This run uses the ASAP7 PDK with modified .lib files. The gates' delay, capacitance and power values were changed, so the results differ from those of the original ASAP7. The other PDK files (.lef, .gds, wire RC) are unchanged.

File: src/rtl/dadda_mul_pkg.sv
// Shared types, widths and the round-robin pick function for the Dadda multiplier scheduler.
package dadda_mul_pkg;

  localparam int unsigned OP_W   = 6;
  localparam int unsigned PROD_W = 12;

  typedef enum logic [1:0] {
    IDLE = 2'd0,
    MUL  = 2'd1,
    RSP  = 2'd2
  } state_e;

  // One-hot pick of the first set bit of valid[n-1:0], searching upward from ptr with wrap.
  // Requires ptr < n and n in 1..8.
  function automatic logic [7:0] rr_pick(input logic [7:0] valid, input logic [2:0] ptr,
                                         input logic [3:0] n);
    logic [7:0] grant;
    logic       found;
    logic [3:0] idx;
    grant = '0;
    found = 1'b0;
    for (int i = 0; i < 8; i++) begin
      idx = 4'(ptr) + 4'(i);
      if (idx >= n) idx = idx - n;
      if ((4'(i) < n) && !found && valid[idx[2:0]]) begin
        grant[idx[2:0]] = 1'b1;
        found           = 1'b1;
      end
    end
    return grant;
  endfunction

endpackage

File: src/rtl/rr_arbiter.sv
// Round-robin arbiter: one-hot grant over req_valid starting at rr_ptr, gated by enable.
module rr_arbiter
  import dadda_mul_pkg::*;
#(
  parameter int unsigned NREQ = 4,
  parameter int unsigned ID_W = 2
) (
  input  logic [NREQ-1:0] req_valid,
  input  logic [ID_W-1:0] rr_ptr,
  input  logic            enable,
  output logic [NREQ-1:0] grant
);

  logic [7:0] valid_pad;
  logic [7:0] pick;

  // Pad the request vector to the fixed width of rr_pick and trim the result back.
  always_comb begin
    valid_pad             = '0;
    valid_pad[NREQ-1:0]   = req_valid;
    pick                  = rr_pick(valid_pad, 3'(rr_ptr), 4'(NREQ));
    grant                 = enable ? pick[NREQ-1:0] : '0;
  end

endmodule

File: src/rtl/six_bit_dadda_mutliplier.sv
// 6x6 unsigned Dadda multiplier: partial-product matrix reduced to heights 4, 3, 2 with
// half/full adders, then a final carry-propagate add of the two remaining rows.
module six_bit_dadda_mutliplier
  import dadda_mul_pkg::*;
(
  input  logic [OP_W-1:0]   a_i,
  input  logic [OP_W-1:0]   b_i,
  output logic [PROD_W-1:0] prod_o
);

  // Column compression; heights are data-independent so the loops unroll to a fixed tree.
  always_comb begin : reduce
    logic              m   [PROD_W][8];
    logic              n   [PROD_W][8];
    logic [3:0]        h   [PROD_W];
    logic [3:0]        nh  [PROD_W];
    logic [3:0]        p;
    logic [3:0]        d;
    logic [PROD_W-1:0] row0;
    logic [PROD_W-1:0] row1;

    for (int c = 0; c < PROD_W; c++) begin
      h[c]  = '0;
      nh[c] = '0;
      for (int k = 0; k < 8; k++) begin
        m[c][k] = 1'b0;
        n[c][k] = 1'b0;
      end
    end
    p = '0;
    d = '0;

    for (int i = 0; i < OP_W; i++) begin
      for (int j = 0; j < OP_W; j++) begin
        m[i+j][h[i+j][2:0]] = a_i[i] & b_i[j];
        h[i+j]              = h[i+j] + 4'd1;
      end
    end

    for (int s = 0; s < 3; s++) begin
      d = 4'd4 - 4'(s);
      for (int c = 0; c < PROD_W; c++) begin
        nh[c] = '0;
        for (int k = 0; k < 8; k++) n[c][k] = 1'b0;
      end
      for (int c = 0; c < PROD_W; c++) begin
        p = '0;
        // Carries already placed in n[c] count toward the column height.
        for (int r = 0; r < 3; r++) begin
          if ((h[c] - p) + nh[c] > d) begin
            if ((h[c] - p) + nh[c] - d == 4'd1) begin
              n[c][nh[c][2:0]] = m[c][p[2:0]] ^ m[c][p[2:0]+3'd1];
              nh[c]            = nh[c] + 4'd1;
              if (c < PROD_W - 1) begin
                n[c+1][nh[c+1][2:0]] = m[c][p[2:0]] & m[c][p[2:0]+3'd1];
                nh[c+1]              = nh[c+1] + 4'd1;
              end
              p = p + 4'd2;
            end else begin
              n[c][nh[c][2:0]] = m[c][p[2:0]] ^ m[c][p[2:0]+3'd1] ^ m[c][p[2:0]+3'd2];
              nh[c]            = nh[c] + 4'd1;
              if (c < PROD_W - 1) begin
                n[c+1][nh[c+1][2:0]] = (m[c][p[2:0]] & m[c][p[2:0]+3'd1]) |
                                       (m[c][p[2:0]] & m[c][p[2:0]+3'd2]) |
                                       (m[c][p[2:0]+3'd1] & m[c][p[2:0]+3'd2]);
                nh[c+1]              = nh[c+1] + 4'd1;
              end
              p = p + 4'd3;
            end
          end
        end
        for (int k = 0; k < 8; k++) begin
          if ((4'(k) >= p) && (4'(k) < h[c])) begin
            n[c][nh[c][2:0]] = m[c][k];
            nh[c]            = nh[c] + 4'd1;
          end
        end
      end
      for (int c = 0; c < PROD_W; c++) begin
        h[c] = nh[c];
        for (int k = 0; k < 8; k++) m[c][k] = n[c][k];
      end
    end

    for (int c = 0; c < PROD_W; c++) begin
      row0[c] = m[c][0];
      row1[c] = m[c][1];
    end
    prod_o = row0 + row1;
  end

endmodule

File: src/rtl/dadda_mul_scheduler.sv
// Shares one 6x6 Dadda multiplier among NREQ requesters with round-robin arbitration and a
// single registered response channel. Define DADDA_MUL_SCHED_CHECK_EN to add the chk_err
// self-check output comparing the Dadda product with a behavioural multiply.
module dadda_mul_scheduler
  import dadda_mul_pkg::*;
#(
  parameter int unsigned NREQ = 4,
  parameter int unsigned ID_W = 2
) (
  input  logic                   clk,
  input  logic                   rst,
  input  logic [NREQ-1:0]        req_valid,
  input  logic [NREQ*OP_W-1:0]   req_a,
  input  logic [NREQ*OP_W-1:0]   req_b,
  output logic [NREQ-1:0]        req_ready,
  output logic                   rsp_valid,
  output logic [ID_W-1:0]        rsp_id,
  output logic [PROD_W-1:0]      rsp_prod,
  input  logic                   rsp_ready,
  output logic                   busy
`ifdef DADDA_MUL_SCHED_CHECK_EN
  ,
  output logic                   chk_err
`endif
);

  state_e            state_q, state_d;
  logic [ID_W-1:0]   rr_ptr_q, rr_ptr_d;
  logic [OP_W-1:0]   op_a_q, op_a_d, op_b_q, op_b_d;
  logic [ID_W-1:0]   op_id_q, op_id_d;
  logic [ID_W-1:0]   rsp_id_q, rsp_id_d;
  logic [PROD_W-1:0] rsp_prod_q, rsp_prod_d;
  logic [NREQ-1:0]   grant;
  logic [ID_W-1:0]   win_id;
  logic [PROD_W-1:0] mul_prod;

  rr_arbiter #(
    .NREQ (NREQ),
    .ID_W (ID_W)
  ) u_arb (
    .req_valid (req_valid),
    .rr_ptr    (rr_ptr_q),
    .enable    (state_q == IDLE),
    .grant     (grant)
  );

  six_bit_dadda_mutliplier u_mul (
    .a_i    (op_a_q),
    .b_i    (op_b_q),
    .prod_o (mul_prod)
  );

  // Encode the one-hot grant into the winner's index.
  always_comb begin
    win_id = '0;
    for (int i = 0; i < NREQ; i++) begin
      if (grant[i]) win_id = ID_W'(i);
    end
  end

  // FSM next state, operand capture and response update.
  always_comb begin
    state_d    = state_q;
    rr_ptr_d   = rr_ptr_q;
    op_a_d     = op_a_q;
    op_b_d     = op_b_q;
    op_id_d    = op_id_q;
    rsp_id_d   = rsp_id_q;
    rsp_prod_d = rsp_prod_q;
    unique case (state_q)
      IDLE: begin
        if (|grant) begin
          op_a_d   = req_a[OP_W*win_id +: OP_W];
          op_b_d   = req_b[OP_W*win_id +: OP_W];
          op_id_d  = win_id;
          rr_ptr_d = (win_id == ID_W'(NREQ - 1)) ? '0 : win_id + ID_W'(1);
          state_d  = MUL;
        end
      end
      MUL: begin
        rsp_prod_d = mul_prod;
        rsp_id_d   = op_id_q;
        state_d    = RSP;
      end
      RSP: begin
        if (rsp_ready) state_d = IDLE;
      end
      default: state_d = IDLE;
    endcase
  end

  // State and datapath registers, cleared asynchronously.
  always_ff @(posedge clk or posedge rst) begin
    if (rst) begin
      state_q    <= IDLE;
      rr_ptr_q   <= '0;
      op_a_q     <= '0;
      op_b_q     <= '0;
      op_id_q    <= '0;
      rsp_id_q   <= '0;
      rsp_prod_q <= '0;
    end else begin
      state_q    <= state_d;
      rr_ptr_q   <= rr_ptr_d;
      op_a_q     <= op_a_d;
      op_b_q     <= op_b_d;
      op_id_q    <= op_id_d;
      rsp_id_q   <= rsp_id_d;
      rsp_prod_q <= rsp_prod_d;
    end
  end

  // Outputs decoded from registered state only (req_ready is the combinational grant).
  always_comb begin
    req_ready = grant;
    rsp_valid = (state_q == RSP);
    busy      = (state_q != IDLE);
    rsp_id    = rsp_id_q;
    rsp_prod  = rsp_prod_q;
  end

`ifdef DADDA_MUL_SCHED_CHECK_EN
  logic chk_err_q, chk_err_d;

  // Sticky flag when the tree disagrees with a plain multiply.
  always_comb begin
    chk_err_d = chk_err_q;
    if ((state_q == MUL) && (mul_prod != ({6'b0, op_a_q} * {6'b0, op_b_q}))) chk_err_d = 1'b1;
  end

  // Error flag register.
  always_ff @(posedge clk or posedge rst) begin
    if (rst) chk_err_q <= 1'b0;
    else     chk_err_q <= chk_err_d;
  end

  assign chk_err = chk_err_q;
`endif

endmodule

File: config.mk
export PLATFORM = asap7
export DESIGN_NAME = dadda_mul_scheduler
export DESIGN_NICKNAME = d
export VERILOG_FILES = /design/src/rtl/dadda_mul_pkg.sv /design/src/rtl/rr_arbiter.sv /design/src/rtl/six_bit_dadda_mutliplier.sv /design/src/rtl/dadda_mul_scheduler.sv
export SDC_FILE = /design/constraint.sdc
export NUM_CORES = 1
export LEC_CHECK = 0
export BC_NLDM_LIB_FILES = /design/modified/asap7sc7p5t_AO_RVT_FF_nldm_211120.lib /design/modified/asap7sc7p5t_INVBUF_RVT_FF_nldm_220122.lib /design/modified/asap7sc7p5t_OA_RVT_FF_nldm_211120.lib /design/modified/asap7sc7p5t_SIMPLE_RVT_FF_nldm_211120.lib /design/modified/asap7sc7p5t_SEQ_RVT_FF_nldm_220123.lib
export BUFFER_PORTS_ARGS = -buffer_cell BUFx2_ASAP7_75t_R
export CAP_MARGIN = 0
export CORE_ASPECT_RATIO = 0.75
export CORE_MARGIN = 0.5
export CORE_UTILIZATION = 35
export CORNER = BC
export DETAILED_ROUTE_END_ITERATION = 16
export SLEW_MARGIN = 40
export SYNTH_ARGS = -nofsm -noshare
export SYNTH_HDL_FRONTEND = slang
export SYNTH_SLANG_ARGS = --single-unit
File: constraint.sdc
# times in ps, capacitances in fF
create_clock -name clk -period 615 [get_ports clk]
set_input_delay 123 -clock clk [delete_from_list [all_inputs] [get_ports clk]]
set_output_delay 123 -clock clk [all_outputs]
set_load 1 [all_outputs]
File: asap7_excerpts/config.mk
# Excerpt of asap7/config.mk
# A value set with ?= is a default, which the design's own settings replace.
export DONT_USE_CELLS          = *x1p*_ASAP7* *xp*_ASAP7*
export DONT_USE_CELLS          += SDF* ICG*
export IO_PLACER_H             ?= M4
export IO_PLACER_V             ?= M5
export PLACE_DENSITY ?= 0.60
export MIN_ROUTING_LAYER       ?= M2
export MIN_CLK_ROUTING_LAYER   ?= M4
export MAX_ROUTING_LAYER       ?= M7
File: asap7_excerpts/tech.lef
# Excerpt of asap7/lef/asap7_tech_1x_201209.lef
LAYER M1
  TYPE ROUTING ;
  DIRECTION VERTICAL ;
  PITCH 0.036 ;
  WIDTH 0.018 ;
END M1
LAYER M2
  TYPE ROUTING ;
  DIRECTION HORIZONTAL ;
  WIDTH 0.018 ;
  PITCH 0.045 0.036 ;
END M2
LAYER M3
  TYPE ROUTING ;
  DIRECTION VERTICAL ;
  PITCH 0.036 ;
  WIDTH 0.018 ;
END M3
LAYER M4
  TYPE ROUTING ;
  DIRECTION HORIZONTAL ;
  PITCH 0.048 ;
  WIDTH 0.024 ;
END M4
LAYER M5
  TYPE ROUTING ;
  DIRECTION VERTICAL ;
  PITCH 0.048 ;
  WIDTH 0.024 ;
END M5
LAYER M6
  TYPE ROUTING ;
  DIRECTION HORIZONTAL ;
  PITCH 0.064 ;
  WIDTH 0.032 ;
END M6
LAYER M7
  TYPE ROUTING ;
  DIRECTION VERTICAL ;
  PITCH 0.064 ;
  WIDTH 0.032 ;
  TYPE ROUTING ;
  DIRECTION VERTICAL ;
END M7
# Excerpt of asap7/lef/asap7sc7p5t_28_R_1x_220121a.lef
SITE asap7sc7p5t
  CLASS CORE ;
  SIZE 0.054 BY 0.270 ;
END asap7sc7p5t
File: asap7_excerpts/setRC.tcl
# Excerpt of asap7/setRC.tcl
# kohm/um and fF/um, for estimates until the routed wires are extracted.
set_layer_rc -layer M2 -resistance 4.62311E-02 -capacitance 1.84542E-01
set_layer_rc -layer M3 -resistance 3.63251E-02 -capacitance 1.53955E-01
set_layer_rc -layer M4 -resistance 2.03083E-02 -capacitance 1.89434E-01
set_layer_rc -layer M5 -resistance 1.93005E-02 -capacitance 1.71593E-01
set_layer_rc -layer M6 -resistance 1.18619E-02 -capacitance 1.76146E-01
set_layer_rc -layer M7 -resistance 1.25311E-02 -capacitance 1.47030E-01
set_wire_rc -signal -resistance 3.23151E-02 -capacitance 1.73323E-01
set_wire_rc -clock -resistance 5.13971E-02 -capacitance 1.44549E-01
File: asap7_excerpts/modified/cells.lib
/* modified .lib (not the original values) */
/* An excerpt, not the whole library; the values are the modified ones that the flow read. It holds,
   for a selection of cell families, the type with the most total area after synthesis of run 1. It
   also covers part of the worst setup path after synthesis of run 1. Delay tables are given for
   some arcs of that path, cut to the rows and columns near its slews and loads. Where several
   tables fit an arc's edges, the slowest sets its delay; tables that set no delay on this path are
   left out. Further tables are examples, with their first few index points only. All files have the
   units and conditions of the first. Other cells, attributes and tables are omitted. */
/* /design/modified/asap7sc7p5t_AO_RVT_FF_nldm_211120.lib (modified) */
library (asap7sc7p5t_AO_RVT_FF_nldm_211120) {
  delay_model : table_lookup;
  capacitive_load_unit (1,ff);
  leakage_power_unit : "1pW";
  time_unit : "1ps";
  voltage_unit : "1V";
  input_threshold_pct_fall : 50;
  input_threshold_pct_rise : 50;
  nom_voltage : 0.77;
  output_threshold_pct_fall : 50;
  output_threshold_pct_rise : 50;
  slew_lower_threshold_pct_fall : 10;
  slew_lower_threshold_pct_rise : 10;
  slew_upper_threshold_pct_fall : 90;
  slew_upper_threshold_pct_rise : 90;
  lu_table_template (delay_template_7x7_x1) {
    variable_1 : input_net_transition;
    variable_2 : total_output_net_capacitance;
  }
  power_lut_template (power_template_7x7_x1) {
    variable_1 : input_transition_time;
    variable_2 : total_output_net_capacitance;
  }
  cell (AO221x1_ASAP7_75t_R) {
    area : 0.1458;
    leakage_power () {
      value : 119.557;
    }
    pin (Y) {
      direction : output;
      function : "(A1 * A2) + (B1 * B2) + (C)";
      timing () {
        related_pin : "A1";
        timing_sense : positive_unate;
        timing_type : combinational;
        cell_rise (delay_template_7x7_x1) {
          index_1 ("5, 10, 20");
          index_2 ("0.72, 1.44, 2.88");
          values ( \
            "18.9006, 21.3262, 25.4944", \
            "20.1714, 22.6002, 26.7808", \
            "23.0535, 25.4728, 29.6392" \
          );
        }
      }
      internal_power () {
        related_pin : "C";
        when : "(!A1 * !A2 * !B1 * !B2)";
        rise_power (power_template_7x7_x1) {
          index_1 ("5, 10");
          index_2 ("0.72, 1.44");
          values ( \
            "0.0792787, 0.0824544", \
            "0.076953, 0.0799802" \
          );
        }
      }
    }
    pin (A1) {
      direction : input;
      capacitance : 0.555862;
    }
    pin (A2) {
      direction : input;
      capacitance : 0.519625;
    }
    pin (B1) {
      direction : input;
      capacitance : 0.604661;
    }
    pin (B2) {
      direction : input;
      capacitance : 0.569841;
    }
    pin (C) {
      direction : input;
      capacitance : 0.566477;
    }
  }
}
/* /design/modified/asap7sc7p5t_INVBUF_RVT_FF_nldm_220122.lib (modified) */
library (asap7sc7p5t_INVBUF_RVT_FF_nldm_211120) {
  lu_table_template (delay_template_7x7_x1) {
    variable_1 : input_net_transition;
    variable_2 : total_output_net_capacitance;
  }
  cell (BUFx2_ASAP7_75t_R) {
    area : 0.0729;
    leakage_power () {
      value : 117.421;
    }
    pin (Y) {
      direction : output;
      function : "A";
      timing () {
        related_pin : "A";
        timing_sense : positive_unate;
        timing_type : combinational;
        cell_rise (delay_template_7x7_x1) {
          index_1 ("10, 20, 40");
          index_2 ("2.88, 5.76, 11.52");
          values ( \
            "21.186, 26.3976, 36.251", \
            "24.6383, 29.8366, 39.6886", \
            "29.4437, 34.6592, 44.6052" \
          );
        }
      }
    }
    pin (A) {
      direction : input;
      capacitance : 0.496256;
    }
  }
  cell (INVx1_ASAP7_75t_R) {
    area : 0.04374;
    leakage_power () {
      value : 43.0534;
    }
    pin (Y) {
      direction : output;
      function : "!A";
      timing () {
        related_pin : "A";
        timing_sense : negative_unate;
        timing_type : combinational;
        cell_rise (delay_template_7x7_x1) {
          index_1 ("40, 80");
          index_2 ("1.44, 2.88");
          values ( \
            "13.8476, 19.2966", \
            "18.7112, 25.9749" \
          );
        }
      }
    }
    pin (A) {
      direction : input;
      capacitance : 0.499113;
    }
  }
}
/* /design/modified/asap7sc7p5t_OA_RVT_FF_nldm_211120.lib (modified) */
library (asap7sc7p5t_OA_RVT_FF_nldm_211120) {
  lu_table_template (delay_template_7x7_x1) {
    variable_1 : input_net_transition;
    variable_2 : total_output_net_capacitance;
  }
  cell (OA21x2_ASAP7_75t_R) {
    area : 0.10206;
    leakage_power () {
      value : 123.129;
    }
    pin (Y) {
      direction : output;
      function : "(A1 * B) + (A2 * B)";
      timing () {
        related_pin : "A2";
        timing_sense : positive_unate;
        timing_type : combinational;
        cell_rise (delay_template_7x7_x1) {
          index_1 ("5, 10, 20, 40");
          index_2 ("1.44, 2.88, 5.76");
          values ( \
            "13.0843, 15.2682, 19.0272", \
            "14.2696, 16.4532, 20.208", \
            "16.6142, 18.792, 22.5486", \
            "19.8218, 22.0565, 25.8719" \
          );
        }
      }
    }
    pin (A1) {
      direction : input;
      capacitance : 0.476135;
    }
    pin (A2) {
      direction : input;
      capacitance : 0.499337;
    }
    pin (B) {
      direction : input;
      capacitance : 0.489967;
    }
  }
}
/* /design/modified/asap7sc7p5t_SIMPLE_RVT_FF_nldm_211120.lib (modified) */
library (asap7sc7p5t_SIMPLE_RVT_FF_nldm_250407) {
  lu_table_template (delay_template_7x7) {
    variable_1 : input_net_transition;
    variable_2 : total_output_net_capacitance;
  }
  power_lut_template (power_template_7x7) {
    variable_1 : input_transition_time;
    variable_2 : total_output_net_capacitance;
  }
  cell (AND2x2_ASAP7_75t_R) {
    area : 0.08748;
    cell_leakage_power : 84.0783;
    leakage_power () {
      value : 84.0783;
    }
    pin (Y) {
      direction : output;
      function : "(A * B)";
      timing () {
        related_pin : "A";
        timing_sense : positive_unate;
        timing_type : combinational;
        cell_rise (delay_template_7x7) {
          index_1 ("5, 10");
          index_2 ("1.44, 2.88, 5.76");
          values ( \
            "23.0159, 26.9569, 33.7552", \
            "24.5521, 28.4894, 35.2787" \
          );
        }
      }
    }
    pin (A) {
      direction : input;
      capacitance : 0.486353;
    }
    pin (B) {
      direction : input;
      capacitance : 0.496229;
    }
  }
  cell (FAx1_ASAP7_75t_R) {
    area : 0.20412;
    cell_leakage_power : 222.508;
    leakage_power () {
      value : 222.508;
    }
    pin (CON) {
      direction : output;
      function : "(!A * !B) + (!A * !CI) + (!B * !CI)";
      internal_power () {
        related_pin : "CI";
        rise_power (power_template_7x7) {
          index_1 ("5, 10");
          index_2 ("0.72, 1.44");
          values ( \
            "0.355191, 0.357638", \
            "0.349964, 0.3538" \
          );
        }
      }
    }
    pin (SN) {
      direction : output;
      function : "(A * B * !CI) + (A * !B * CI) + (!A * B * CI) + (!A * !B * !CI)";
    }
    pin (A) {
      direction : input;
      capacitance : 1.90025;
    }
    pin (B) {
      direction : input;
      capacitance : 2.08504;
    }
    pin (CI) {
      direction : input;
      capacitance : 1.5357;
    }
  }
  cell (MAJx2_ASAP7_75t_R) {
    area : 0.13122;
    pin (Y) {
      direction : output;
      function : "(A * B) + (A * C) + (B * C)";
      timing () {
        related_pin : "C";
        timing_sense : positive_unate;
        timing_type : combinational;
        when : "(!A * B)";
        cell_fall (delay_template_7x7) {
          index_1 ("10, 20, 40");
          index_2 ("1.44, 2.88");
          values ( \
            "27.7075, 31.0894", \
            "30.9559, 34.3306", \
            "36.1961, 39.6607" \
          );
        }
      }
    }
    pin (A) {
      direction : input;
      capacitance : 0.613883;
    }
    pin (B) {
      direction : input;
      capacitance : 1.16315;
    }
    pin (C) {
      direction : input;
      capacitance : 1.00167;
    }
  }
  cell (NAND2x1_ASAP7_75t_R) {
    area : 0.08748;
    cell_leakage_power : 78.8646;
    leakage_power () {
      value : 78.8646;
    }
    pin (Y) {
      direction : output;
      function : "(!A) + (!B)";
      timing () {
        related_pin : "A";
        timing_sense : negative_unate;
        timing_type : combinational;
        cell_rise (delay_template_7x7) {
          index_1 ("5, 10, 20");
          index_2 ("0.72, 1.44, 2.88");
          values ( \
            "12.4855, 15.7091, 21.9754", \
            "15.1243, 18.3672, 24.6761", \
            "19.7938, 23.6523, 30.21" \
          );
        }
      }
    }
    pin (A) {
      direction : input;
      capacitance : 1.02503;
    }
    pin (B) {
      direction : input;
      capacitance : 1.02652;
    }
  }
  cell (NOR2x1_ASAP7_75t_R) {
    area : 0.08748;
    cell_leakage_power : 81.195;
    leakage_power () {
      value : 81.195;
    }
    pin (Y) {
      direction : output;
      function : "(!A * !B)";
      timing () {
        related_pin : "A";
        timing_sense : negative_unate;
        timing_type : combinational;
        cell_fall (delay_template_7x7) {
          index_1 ("20, 40, 80");
          index_2 ("1.44, 2.88");
          values ( \
            "11.0949, 14.3513", \
            "14.3375, 18.5696", \
            "18.6352, 24.2227" \
          );
        }
      }
    }
    pin (A) {
      direction : input;
      capacitance : 0.806186;
    }
    pin (B) {
      direction : input;
      capacitance : 0.817101;
    }
  }
  cell (OR2x2_ASAP7_75t_R) {
    area : 0.08748;
    cell_leakage_power : 102.527;
    leakage_power () {
      value : 102.527;
    }
    pin (Y) {
      direction : output;
      function : "(A) + (B)";
      timing () {
        related_pin : "A";
        timing_sense : positive_unate;
        timing_type : combinational;
        cell_rise (delay_template_7x7) {
          index_1 ("5, 10");
          index_2 ("1.44, 2.88, 5.76");
          values ( \
            "17.8546, 20.7987, 25.9889", \
            "19.8055, 22.742, 27.9417" \
          );
        }
      }
    }
    pin (A) {
      direction : input;
      capacitance : 0.396142;
    }
    pin (B) {
      direction : input;
      capacitance : 0.394709;
    }
  }
  cell (TIEHIx1_ASAP7_75t_R) {
    area : 0.04374;
    cell_leakage_power : 0.864846;
    leakage_power () {
      value : 0.864846;
    }
    pin (H) {
      direction : output;
      function : "1";
    }
  }
  cell (XNOR2x1_ASAP7_75t_R) {
    area : 0.17496;
    pin (Y) {
      direction : output;
      function : "(A * B) + (!A * !B)";
      timing () {
        related_pin : "A";
        timing_sense : non_unate;
        timing_type : combinational;
        cell_rise (delay_template_7x7) {
          index_1 ("10, 20");
          index_2 ("0.72, 1.44");
          values ( \
            "8.7121, 10.5973", \
            "11.1139, 13.451" \
          );
        }
      }
    }
    pin (A) {
      direction : input;
      capacitance : 1.61397;
    }
    pin (B) {
      direction : input;
      capacitance : 1.63127;
    }
  }
  cell (XNOR2x2_ASAP7_75t_R) {
    area : 0.16038;
    cell_leakage_power : 276.313;
    leakage_power () {
      value : 276.313;
    }
    pin (Y) {
      direction : output;
      function : "(A * B) + (!A * !B)";
    }
    pin (A) {
      direction : input;
      capacitance : 1.03895;
    }
    pin (B) {
      direction : input;
      capacitance : 0.973766;
    }
  }
}
/* /design/modified/asap7sc7p5t_SEQ_RVT_FF_nldm_220123.lib (modified) */
library (asap7sc7p5t_SEQ_RVT_FF_nldm_220123) {
  lu_table_template (delay_template_7x7) {
    variable_1 : input_net_transition;
    variable_2 : total_output_net_capacitance;
  }
  power_lut_template (passive_power_template_7x1) {
    variable_1 : input_transition_time;
  }
  cell (DFFASRHQNx1_ASAP7_75t_R) {
    area : 0.37908;
    leakage_power () {
      value : 358.461;
    }
    pin (QN) {
      direction : output;
      function : "IQN";
      timing () {
        related_pin : "CLK";
        timing_sense : non_unate;
        timing_type : rising_edge;
        cell_rise (delay_template_7x7) {
          index_1 ("5, 10");
          index_2 ("0.72, 1.44, 2.88, 5.76");
          values ( \
            "49.1354, 53.8328, 61.5862, 74.4579", \
            "51.1505, 55.8613, 63.6184, 76.4875" \
          );
        }
      }
    }
    pin (CLK) {
      direction : input;
      capacitance : 0.407553;
      internal_power () {
        when : "(!D * !RESETN * !SETN * !QN)";
        rise_power (passive_power_template_7x1) {
          index_1 ("5, 10, 20");
          values ( \
            "0.217425, 0.214279, 0.211232" \
          );
        }
      }
    }
    pin (D) {
      direction : input;
      capacitance : 0.504977;
    }
    pin (RESETN) {
      direction : input;
      capacitance : 0.650356;
    }
    pin (SETN) {
      direction : input;
      capacitance : 0.943213;
    }
    ff (IQN,IQNN) {
      clear : "!SETN";
      clocked_on : "CLK";
      next_state : "!D";
      preset : "!RESETN";
    }
  }
}
The following results are with the modified .lib, not the original.
The excerpt's cells in the synthesized netlist of run 1

Cells by type:

| library cell     | number | area of all instances (sq um) |
|---|---|---|
| DFFASRHQNx1      | 32     | 12.131 |
| AO221x1          | 28     | 4.082 |
| FAx1             | 16     | 3.266 |
| OA21x2           | 28     | 2.858 |
| INVx1            | 55     | 2.406 |
| NOR2x1           | 25     | 2.187 |
| BUFx2            | 25     | 1.822 |
| XNOR2x2          | 10     | 1.604 |
| OR2x2            | 12     | 1.050 |
| MAJx2            | 7      | 0.919 |
| AND2x2           | 8      | 0.700 |
| NAND2x1          | 8      | 0.700 |
| XNOR2x1          | 1      | 0.175 |
| TIEHIx1          | 1      | 0.044 |
| other types (21) | 73     | 8.223 |
| all cells        | 329    | 42.165 |

Cell delays on the worst setup path before layout of run 1

No wires, ideal clock.

Kind: register -> register
Launch clock arrival: 0.0 ps

Arcs:

| library cell | timing arc | transitions | input slew (ps) | fanout | load (fF) | cell delay (ps) | arrival at the output (ps) |
|---|---|---|---|---|---|---|---|
| DFFASRHQNx1  | CLK->QN    | rise->rise  | 0.0             | 4      | 2.37      | 56.8            | 56.8 |
| BUFx2        | A->Y       | rise->rise  | 32.2            | 10     | 6.95      | 34.8            | 91.6 |
| NOR2x1       | A->Y       | rise->fall  | 30.4            | 1      | 1.54      | 13.0            | 104.7 |
| FAx1         | CI->SN     | fall->fall  | 14.5            | 1      | 2.09      | 61.5            | 166.2 |
| FAx1         | B->CON     | fall->rise  | 49.3            | 1      | 2.08      | 46.3            | 212.5 |
| FAx1         | CON->SN    | rise->fall  | 61.1            | 1      | 2.09      | 31.5            | 244.0 |
| FAx1         | B->CON     | fall->rise  | 54.7            | 3      | 2.26      | 49.5            | 293.5 |
| FAx1         | CON->SN    | rise->fall  | 65.2            | 2      | 1.66      | 29.3            | 322.7 |
| INVx1        | A->Y       | fall->rise  | 49.3            | 1      | 1.90      | 16.9            | 339.6 |
| FAx1         | A->CON     | rise->fall  | 20.6            | 2      | 2.20      | 27.5            | 367.1 |
| MAJx2        | B->Y       | fall->fall  | 53.1            | 1      | 1.00      | 42.3            | 409.4 |
| MAJx2        | C->Y       | fall->fall  | 12.4            | 2      | 2.04      | 29.9            | 439.3 |
| MAJx2        | C->Y       | fall->fall  | 15.7            | 1      | 1.00      | 28.5            | 467.8 |
| MAJx2        | C->Y       | fall->fall  | 10.3            | 1      | 1.61      | 28.2            | 496.1 |
| XNOR2x1      | A->Y       | fall->rise  | 14.8            | 1      | 0.50      | 9.2             | 505.3 |
| OA21x2       | A2->Y      | rise->rise  | 11.1            | 1      | 0.50      | 13.1            | 518.4 |

Data arrival time: 518.4 ps
Data required time: 595.6 ps
Slack: 77.2 ps

The following results are with the modified .lib, not the original.
==> impl_metrics.csv, run 1 <==
group,metric,value,unit
routing,wl_per_cell,1.683,µm
setup_path,critPathSlowestCell,"FAx1",
synth,synth.area.top_cells,"DFFASRHQNx1, AO221x1, FAx1",
cts,cts_tree,"built",
synth,ys_top_cells_by_count,"INVx1, DFFASRHQNx1, AO221x1, OA21x2",
sta,hold_viol,0,
routing,routed-wl-m4,88,µm
placement,port_buffers,74,
routing,wl_m2,354,µm
synth,ys_seq_area_share,28.77,%
routing,first_pass_iters,4,
cts,cts_buffers,5,
setup_path,required,649,ps
synth,async_reset_ff_share,100.0,%
sta,fin_crit_sh,91.62,%
grt,grt_first_pass_wirelength,1377,µm
grt,grt_use_total,7.291,%
routing,drcViolationCount,0,
cts,htree_levels,2,
setup_path,cp_top_family,"adder cells",
cells_and_area,diodes,0,
cells_and_area,layout-drive-gt1-share,42.31,%
die,num_io_pins,75,
routing,dr_wl_m3,366,µm
min_path,hp-start,"rsp_prod[11]$_DFFE_PP0P_",
synth,synth-seq-cells,32,
routing,drt_iter0_drc,105,
setup_path,cp-startpoint,"op_a_q[0]$_DFFE_PP0P_",
cts,cts_buffer_depth,2,
sta,skew,3.080,ps
sta,fin_crit,563.5,ps
setup_path,crit_type,"reg2reg",
grt,grt_max_degree,33,
die,fp.dieH,10.51,µm
placement,place_ws,55.29,ps
placement,dp_hpwl,670.8,µm
sta,setup_tns,0,ps
status,status,"completed",
synth,synth_area_leader_cell,"DFFASRHQNx1",
sta,rsz0062_at_grt,"false",
setup_path,max_stage_delay,91,ps
die,core-area,118.9,µm²
cts,cts_sinks,32,
synth,yosysMostFrequentCell,"INVx1",
sta,setup_slack,51.52,ps
setup_path,cp_max_fo,11,
die,rows,35,
cts,root_buffer,"BUFx4",
setup_path,critPathLaunchType,"flip-flop",
synth,syn_inst,329,
setup_path,cp-end-kind,"flip-flop",
cts,cts_hold_buf,0,
die,dieWidth,13.67,µm
synth,netlist_area,42.17,µm²
routing,drt_wl_total,818,µm
cells_and_area,syn2layout_area_growth,18.09,%
sta,worst_slew_pin_slew,147.1,ps
synth,synth_cell_types,35,
cts,cts.clk_slew.worst_paths,18,ps
cells_and_area,nets,486,
synth,synth_ff_type,"DFFASRHQNx1",
routing,vias_per_cell,6.506,
routing,num_vias,3162,
synth,yosysTopAreaCellShare,28.77,%
cells_and_area,seq_area,12.13,µm²
die,start_util,35.46,%
grt,grt_overflow,0,
synth,postSynthAreaPerCell,0.1282,µm²
placement,place_congestion,0.5475,
cells_and_area,multiInputGateArea,24.86,µm²
grt,grt_pass1_vias,3022,
setup_path,rr_startpoint,"op_a_q[0]$_DFFE_PP0P_",
cts,cts.repair.resized,0,
routing,ant_nets,0,
sta,fmax,1775,MHz
setup_path,path_buf_inv,1,
flow_run,drv_cap,0,
sta,maxSlewHeadroom,54.04,%
cells_and_area,nFillCells,603,
die,dieArea,143.6,µm²
sta,final-setup-viol-count,0,
cts,postCtsSetupBuffers,0,
sta,slew_viol_final,0,
setup_path,crit_chain,"NOR2x1 > FAx1 > FAx1 > FAx1 > INVx1 > FAx1 > MAJx2 > MAJx2 > MAJx2 > MAJx2 > XNOR2x1 > OA21x2",
cts,clock_latency,51,ps
min_path,hold_class,"reg2reg",
setup_path,arrival,597,ps
synth,ys_warn_count,1,
metrics by stage:
step	instance area, µm²	hold slack (ps)	instances	utilization (%)
after floorplan	43.52	43.26	360	-
after detailed placement	48.90	45.86	478	41.13
final	49.79	45.80	486	41.88
after global placement	48.90	45.58	478	41.13
after CTS	49.79	46.15	486	41.88
after global routing	49.79	48.18	486	41.88
layout make-up:
cell class,count,area share (%)
Multi-Input combinational cell,207,49.93
Tap cell,70,4.100
Timing Repair Buffer,80,11.89
Clock buffer,7,1.640
Clock inverter,1,0.1464
Sequential cell,32,24.36
Inverter,57,5.124
Tie cell,32,2.811
path summary, 6_finish.rpt:
path                                                  to  slack (ps)  cells after the start
worst max-delay path            rsp_prod[10]$_DFFE_PP0P_          52                     12
worst min-delay path            rsp_prod[11]$_DFFE_PP0P_          46                      1
worst max register to register  rsp_prod[10]$_DFFE_PP0P_          52                     12
worst min register to register  rsp_prod[11]$_DFFE_PP0P_          46                      1
max in group asynchronous          op_b_q[4]$_DFFE_PP0P_         490                      2
min in group asynchronous        rsp_prod[4]$_DFFE_PP0P_          97                      2
flip-flops by register name (all words and copies together), names as in the netlist:
| name | flops |
|---|---|
| op_a_q | 6 |
| op_b_q | 6 |
| op_id_q | 2 |
| rr_ptr_q | 2 |
| rsp_id | 2 |
| rsp_prod | 12 |
| state_q | 2 |
cell usage in the layout (no fill, tap or decap), types with 8 or more instances in the layout:
master,n
OA211x2,13
AO21x1,13
OR3x1,9
INVx1,55
TIEHIx1,32
NOR2x1,25
OR2x2,12
FAx1,16
AND2x2,8
AO221x1,28
OA21x2,28
BUFx2,75
XNOR2x2,10
NAND2x1,8
DFFASRHQNx1,32
logic make-up (layout without fill, tap and decap cells):
family	Yosys count	in the layout	synth area share, %
AO/OA/AOI/OAI	98	98	28.15
XOR/XNOR	14	14	5.360
adder cells (fa/ha/maj)	23	23	9.924
buffers and inverters	89	145	12.17
flip-flops	32	32	28.77
other	1	32	0.1037
AND/OR/NAND/NOR	72	72	15.53
metal layers:
metal	track usage (%)	part of all wire [%]	vias up
M5	0.9107	1.1	0
M7	0	0	-
M4	2.845	11	19
M2	18.80	43	1731
M1	-	-	1214
M6	0	0	0
M3	13.21	45	198
Power of run 1 is not shown: default switching activity piles up to over one toggle a cycle in this logic, so the estimate is an artifact.
==> run 2: changes to the inputs <==
--- a/config.mk
+++ b/config.mk
@@ -13,6 +13,8 @@
 export CORE_UTILIZATION = 35
 export CORNER = BC
 export DETAILED_ROUTE_END_ITERATION = 16
+export MAX_ROUTING_LAYER = M5
+export RECOVER_POWER = 100
 export SLEW_MARGIN = 40
 export SYNTH_ARGS = -nofsm -noshare
 export SYNTH_HDL_FRONTEND = slang
The following results are with the modified .lib, not the original.
==> impl_metrics.csv, run 2 (synthesized netlist as in run 1, its figures left out) <==
group,metric,value,unit
sta,fin_crit,561.2,ps
die,fp.dieH,10.51,µm
routing,drt_iter0_drc,125,
routing,dr_wl_m3,360,µm
setup_path,crit_chain,"NOR2x1 > FAx1 > FAx1 > FAx1 > INVx1 > FAx1 > MAJx2 > MAJx2 > MAJx2 > MAJx2 > XNOR2x1 > OA21x2",
sta,worst_slew_pin_slew,149.7,ps
setup_path,cp-end-kind,"flip-flop",
routing,routed-wl-m4,70,µm
setup_path,critPathLaunchType,"flip-flop",
cells_and_area,mostFrequentLayoutCells,"BUFx2, INVx1, DFFASRHQNx1, TIEHIx1",
status,status,"completed",
grt,grt_pass1_vias,2971,
sta,maxSlewHeadroom,53.21,%
setup_path,path_buf_inv,1,
cells_and_area,multiInputGateArea,24.74,µm²
cts,cts_buffer_depth,2,
cts,clock_latency,51,ps
cts,cts_buffers,5,
setup_path,cp_max_fo,11,
routing,first_pass_iters,4,
cts,htree_levels,2,
grt,grt_first_pass_wirelength,1332,µm
grt,grt_use_total,9.209,%
routing,drcViolationCount,0,
routing,highest_layer,"M5",
cells_and_area,largest_reg_flops,12,
routing,wl_per_cell,1.658,µm
sta,rsz0062_at_grt,"false",
cts,cts.clk_slew.worst_paths,19,ps
cts,cts_hold_buf,0,
setup_path,cp_top_family,"adder cells",
setup_path,critPathSlowestCell,"FAx1",
placement,place_ws,56.08,ps
sta,slew_viol_final,0,
sta,skew,3.067,ps
setup_path,required,649,ps
cts,root_buffer,"BUFx4",
cells_and_area,layoutNonFillerInstCount,486,
cells_and_area,nFillCells,607,
placement,dp_hpwl,657,µm
setup_path,arrival,596,ps
cells_and_area,layout-drive-gt1-share,41.83,%
die,rows,35,
sta,fin_crit_sh,91.26,%
routing,drt_wl_total,806,µm
routing,ant_nets,0,
cts,postCtsSetupBuffers,0,
die,start_util,35.46,%
sta,fmax,1782,MHz
routing,wl_m2,365,µm
die,dieArea,143.6,µm²
routing,num_vias,3142,
sta,final-setup-viol-count,0,
cts,cts_tree,"built",
setup_path,crit_type,"reg2reg",
routing,vias_per_cell,6.465,
die,dieWidth,13.67,µm
die,core-area,118.9,µm²
cells_and_area,diodes,0,
cells_and_area,nets,486,
sta,setup_slack,53.76,ps
setup_path,max_stage_delay,89,ps
grt,grt_max_degree,33,
placement,port_buffers,74,
sta,setup_tns,0,ps
flow_run,drv_cap,0,
cells_and_area,syn2layout_area_growth,17.74,%
cts,cts.repair.resized,0,
sta,hold_viol,0,
placement,place_congestion,0.5761,
cells_and_area,mostFrequentLayoutCell,"BUFx2",
min_path,hold_class,"reg2reg",
cts,cts_sinks,32,
cells_and_area,seq_area,12.13,µm²
placement,dp_cells,478,
grt,grt_overflow,0,
die,num_io_pins,75,
run 2: cell types whose count changed in the layout (fill, tap and decap cells not counted):
| cell | change |
|---|---|
| AND2x2 | +1 |
| AND2x4 | -1 |
| BUFx3 | -1 |
| INVx1 | +1 |
| INVx3 | -1 |
| INVx4 | +1 |
| NAND2x1 | +1 |
| NAND2x2 | -1 |
run 2: layer usage:
layer  vias up  global-route usage [%]
M3         168                   12.45
M7           -                       -
M5           0                   1.028
M6           0                       -
M4          20                   2.020
M1        1214                       -
M2        1740                   19.28
run 2: cell type report:
class	count	area share (%)
multi-input cells	207	49.84
flip-flops and latches	32	24.43
repair buffers	80	11.89
inverters	57	5.081
well taps	70	4.112
tie cells	32	2.819
clock buffers	6	1.498
clock inverters	2	0.3231
run 2: final timing paths:
check | from | to | slack, ps | depth (start not counted)
max reg2reg | op_a_q[0]$_DFFE_PP0P_ | rsp_prod[10]$_DFFE_PP0P_ | 54 | 12
max | op_a_q[0]$_DFFE_PP0P_ | rsp_prod[10]$_DFFE_PP0P_ | 54 | 12
min | rsp_prod[11]$_DFFE_PP0P_ | rsp_prod[11]$_DFFE_PP0P_ | 46 | 1
min in group asynchronous | rst | rsp_prod[4]$_DFFE_PP0P_ | 97 | 2
min reg2reg | rsp_prod[11]$_DFFE_PP0P_ | rsp_prod[11]$_DFFE_PP0P_ | 46 | 1
max in group asynchronous | rst | op_b_q[5]$_DFFE_PP0P_ | 488 | 2
run 2: stage by stage:
stage	instance area, µm²	hold slack (ps)	utilization, %
finish	49.64	45.84	41.75
floorplan	43.52	43.26	-
global route	49.64	47.95	41.75
global placement	48.90	45.59	41.13
CTS	49.81	46.29	41.89
detailed placement	48.90	45.96	41.13
Power of run 2 is left out for the same reason.
==> run 3: changes to the inputs <==
--- a/config.mk
+++ b/config.mk
@@ -8,14 +8,17 @@
 export BC_NLDM_LIB_FILES = /design/modified/asap7sc7p5t_AO_RVT_FF_nldm_211120.lib /design/modified/asap7sc7p5t_INVBUF_RVT_FF_nldm_220122.lib /design/modified/asap7sc7p5t_OA_RVT_FF_nldm_211120.lib /design/modified/asap7sc7p5t_SIMPLE_RVT_FF_nldm_211120.lib /design/modified/asap7sc7p5t_SEQ_RVT_FF_nldm_220123.lib
 export BUFFER_PORTS_ARGS = -buffer_cell BUFx2_ASAP7_75t_R
 export CAP_MARGIN = 0
+export CELL_PAD_IN_SITES_DETAIL_PLACEMENT = 1
+export CELL_PAD_IN_SITES_GLOBAL_PLACEMENT = 1
 export CORE_ASPECT_RATIO = 0.75
 export CORE_MARGIN = 0.5
 export CORE_UTILIZATION = 35
 export CORNER = BC
 export DETAILED_ROUTE_END_ITERATION = 16
 export MAX_ROUTING_LAYER = M5
+export PLACE_DENSITY = 0.66
 export RECOVER_POWER = 100
-export SLEW_MARGIN = 40
+export SLEW_MARGIN = 15
 export SYNTH_ARGS = -nofsm -noshare
 export SYNTH_HDL_FRONTEND = slang
 export SYNTH_SLANG_ARGS = --single-unit
The following results are with the modified .lib, not the original.
==> impl_metrics.csv, run 3 (synthesized netlist as in run 1, its figures left out) <==
group,metric,value,unit
cells_and_area,layout-drive-gt1-share,41.69,%
cts,cts_sinks,32,
cts,htree_levels,2,
sta,fmax,1790,MHz
cells_and_area,layoutNonFillerInstCount,485,
cts,clock_latency,51,ps
grt,grt_overflow,0,
cts,cts_hold_buf,0,
sta,maxSlewHeadroom,51.51,%
die,dieWidth,13.67,µm
cells_and_area,utilization,41.89,%
grt,grt_pass1_vias,3057,
routing,first_pass_iters,5,
cells_and_area,largest_reg_flops,12,
sta,hold_ws,45.98,ps
sta,skew,2.622,ps
routing,drt_wl_total,886,µm
die,start_util,35.46,%
die,fp.dieH,10.51,µm
routing,wl_per_cell,1.827,µm
placement,dp_hpwl,716.2,µm
setup_path,critPathSlowestCell,"FAx1",
cts,postCtsSetupBuffers,0,
cts,root_buffer,"BUFx4",
setup_path,arrival,595,ps
setup_path,r2r_slack,56,ps
grt,grt_max_degree,33,
cts,cts.repair.resized,0,
cts,cts_tree,"built",
cells_and_area,nFillCells,775,
routing,drt_iter0_drc,103,
placement,dp_cells,477,
routing,num_vias,3200,
sta,setup_tns,0,ps
sta,worst_slew_pin_slew,155.2,ps
cts,cts_buffer_depth,2,
cts,cts.clk_slew.worst_paths,18,ps
die,rows,35,
setup_path,cp-end-kind,"flip-flop",
setup_path,max_stage_delay,87,ps
cells_and_area,mostFrequentLayoutCell,"BUFx2",
setup_path,cp_max_fo,9,
cells_and_area,mostFrequentLayoutCells,"BUFx2, INVx1, DFFASRHQNx1, TIEHIx1",
die,dieArea,143.6,µm²
cells_and_area,nets,485,
sta,rsz0062_at_grt,"false",
flow_run,drv_cap,0,
cts,cts_buffers,5,
grt,grt_use_total,10.21,%
sta,hold_viol,0,
cells_and_area,diodes,0,
routing,drcViolationCount,0,
routing,vias_per_cell,6.598,
setup_path,crit_chain,"NOR2x1 > FAx1 > FAx1 > FAx1 > INVx1 > FAx1 > MAJx2 > MAJx2 > MAJx2 > MAJx2 > XNOR2x1 > OA21x2",
grt,grt_first_pass_wirelength,1454,µm
sta,fin_crit,558.6,ps
placement,port_buffers,74,
die,core-area,118.9,µm²
sta,slew_viol_final,0,
sta,final-setup-viol-count,0,
status,status,"completed",
setup_path,path_buf_inv,1,
setup_path,cp_top_family,"adder cells",
setup_path,crit_type,"reg2reg",
setup_path,required,651,ps
die,num_io_pins,75,
placement,place_congestion,0.5811,
sta,fin_crit_sh,90.83,%
setup_path,critPathLaunchType,"flip-flop",
routing,ant_nets,0,
min_path,hold_class,"reg2reg",
cells_and_area,syn2layout_area_growth,18.12,%
[run 3: worst paths after layout]
check / startpoint / to / cells after the start
worst max register to register: op_b_q[5]$_DFFE_PP0P_ / rsp_prod[10]$_DFFE_PP0P_ / 12
worst min register to register: rsp_prod[11]$_DFFE_PP0P_ / rsp_prod[11]$_DFFE_PP0P_ / 1
min in group asynchronous: rst / state_q[1]$_DFFE_PP0P_ / 2
worst min-delay path: rsp_prod[11]$_DFFE_PP0P_ / rsp_prod[11]$_DFFE_PP0P_ / 1
max in group asynchronous: rst / op_a_q[3]$_DFFE_PP0P_ / 2
worst max-delay path: op_b_q[5]$_DFFE_PP0P_ / rsp_prod[10]$_DFFE_PP0P_ / 12
[run 3: routing by layer]
metal | routed length [µm] | global-route usage (%) | vias up
M2 | 414 | 20.71 | 1827
M1 | - | - | 1212
M5 | 16 | 1.763 | 0
M6 | 0 | - | 0
M4 | 66 | 2.589 | 20
M7 | 0 | - | -
M3 | 388 | 13.64 | 141
[run 3: final cells by class]
class	count	area [µm²]	share of cell area [%]
multi-input combinational	207	24.74	49.68
sequential	32	12.13	24.36
timing repair buffer	79	5.817	11.68
inverter	57	2.522	5.064
tap	70	2.041	4.098
tie	32	1.400	2.810
clock buffer	8	1.152	2.313
[run 3: metrics by stage]
stage / worst slack [ps] / cell area, µm²
2_1_floorplan: 77.17 / 43.52
3_3_place_gp: 63.68 / 48.81
3_5_place_dp: 54.13 / 48.81
4_1_cts: 52.18 / 49.97
5_1_grt: 30.63 / 49.81
6_report: 56.42 / 49.81
Power of run 3 is left out for the same reason.
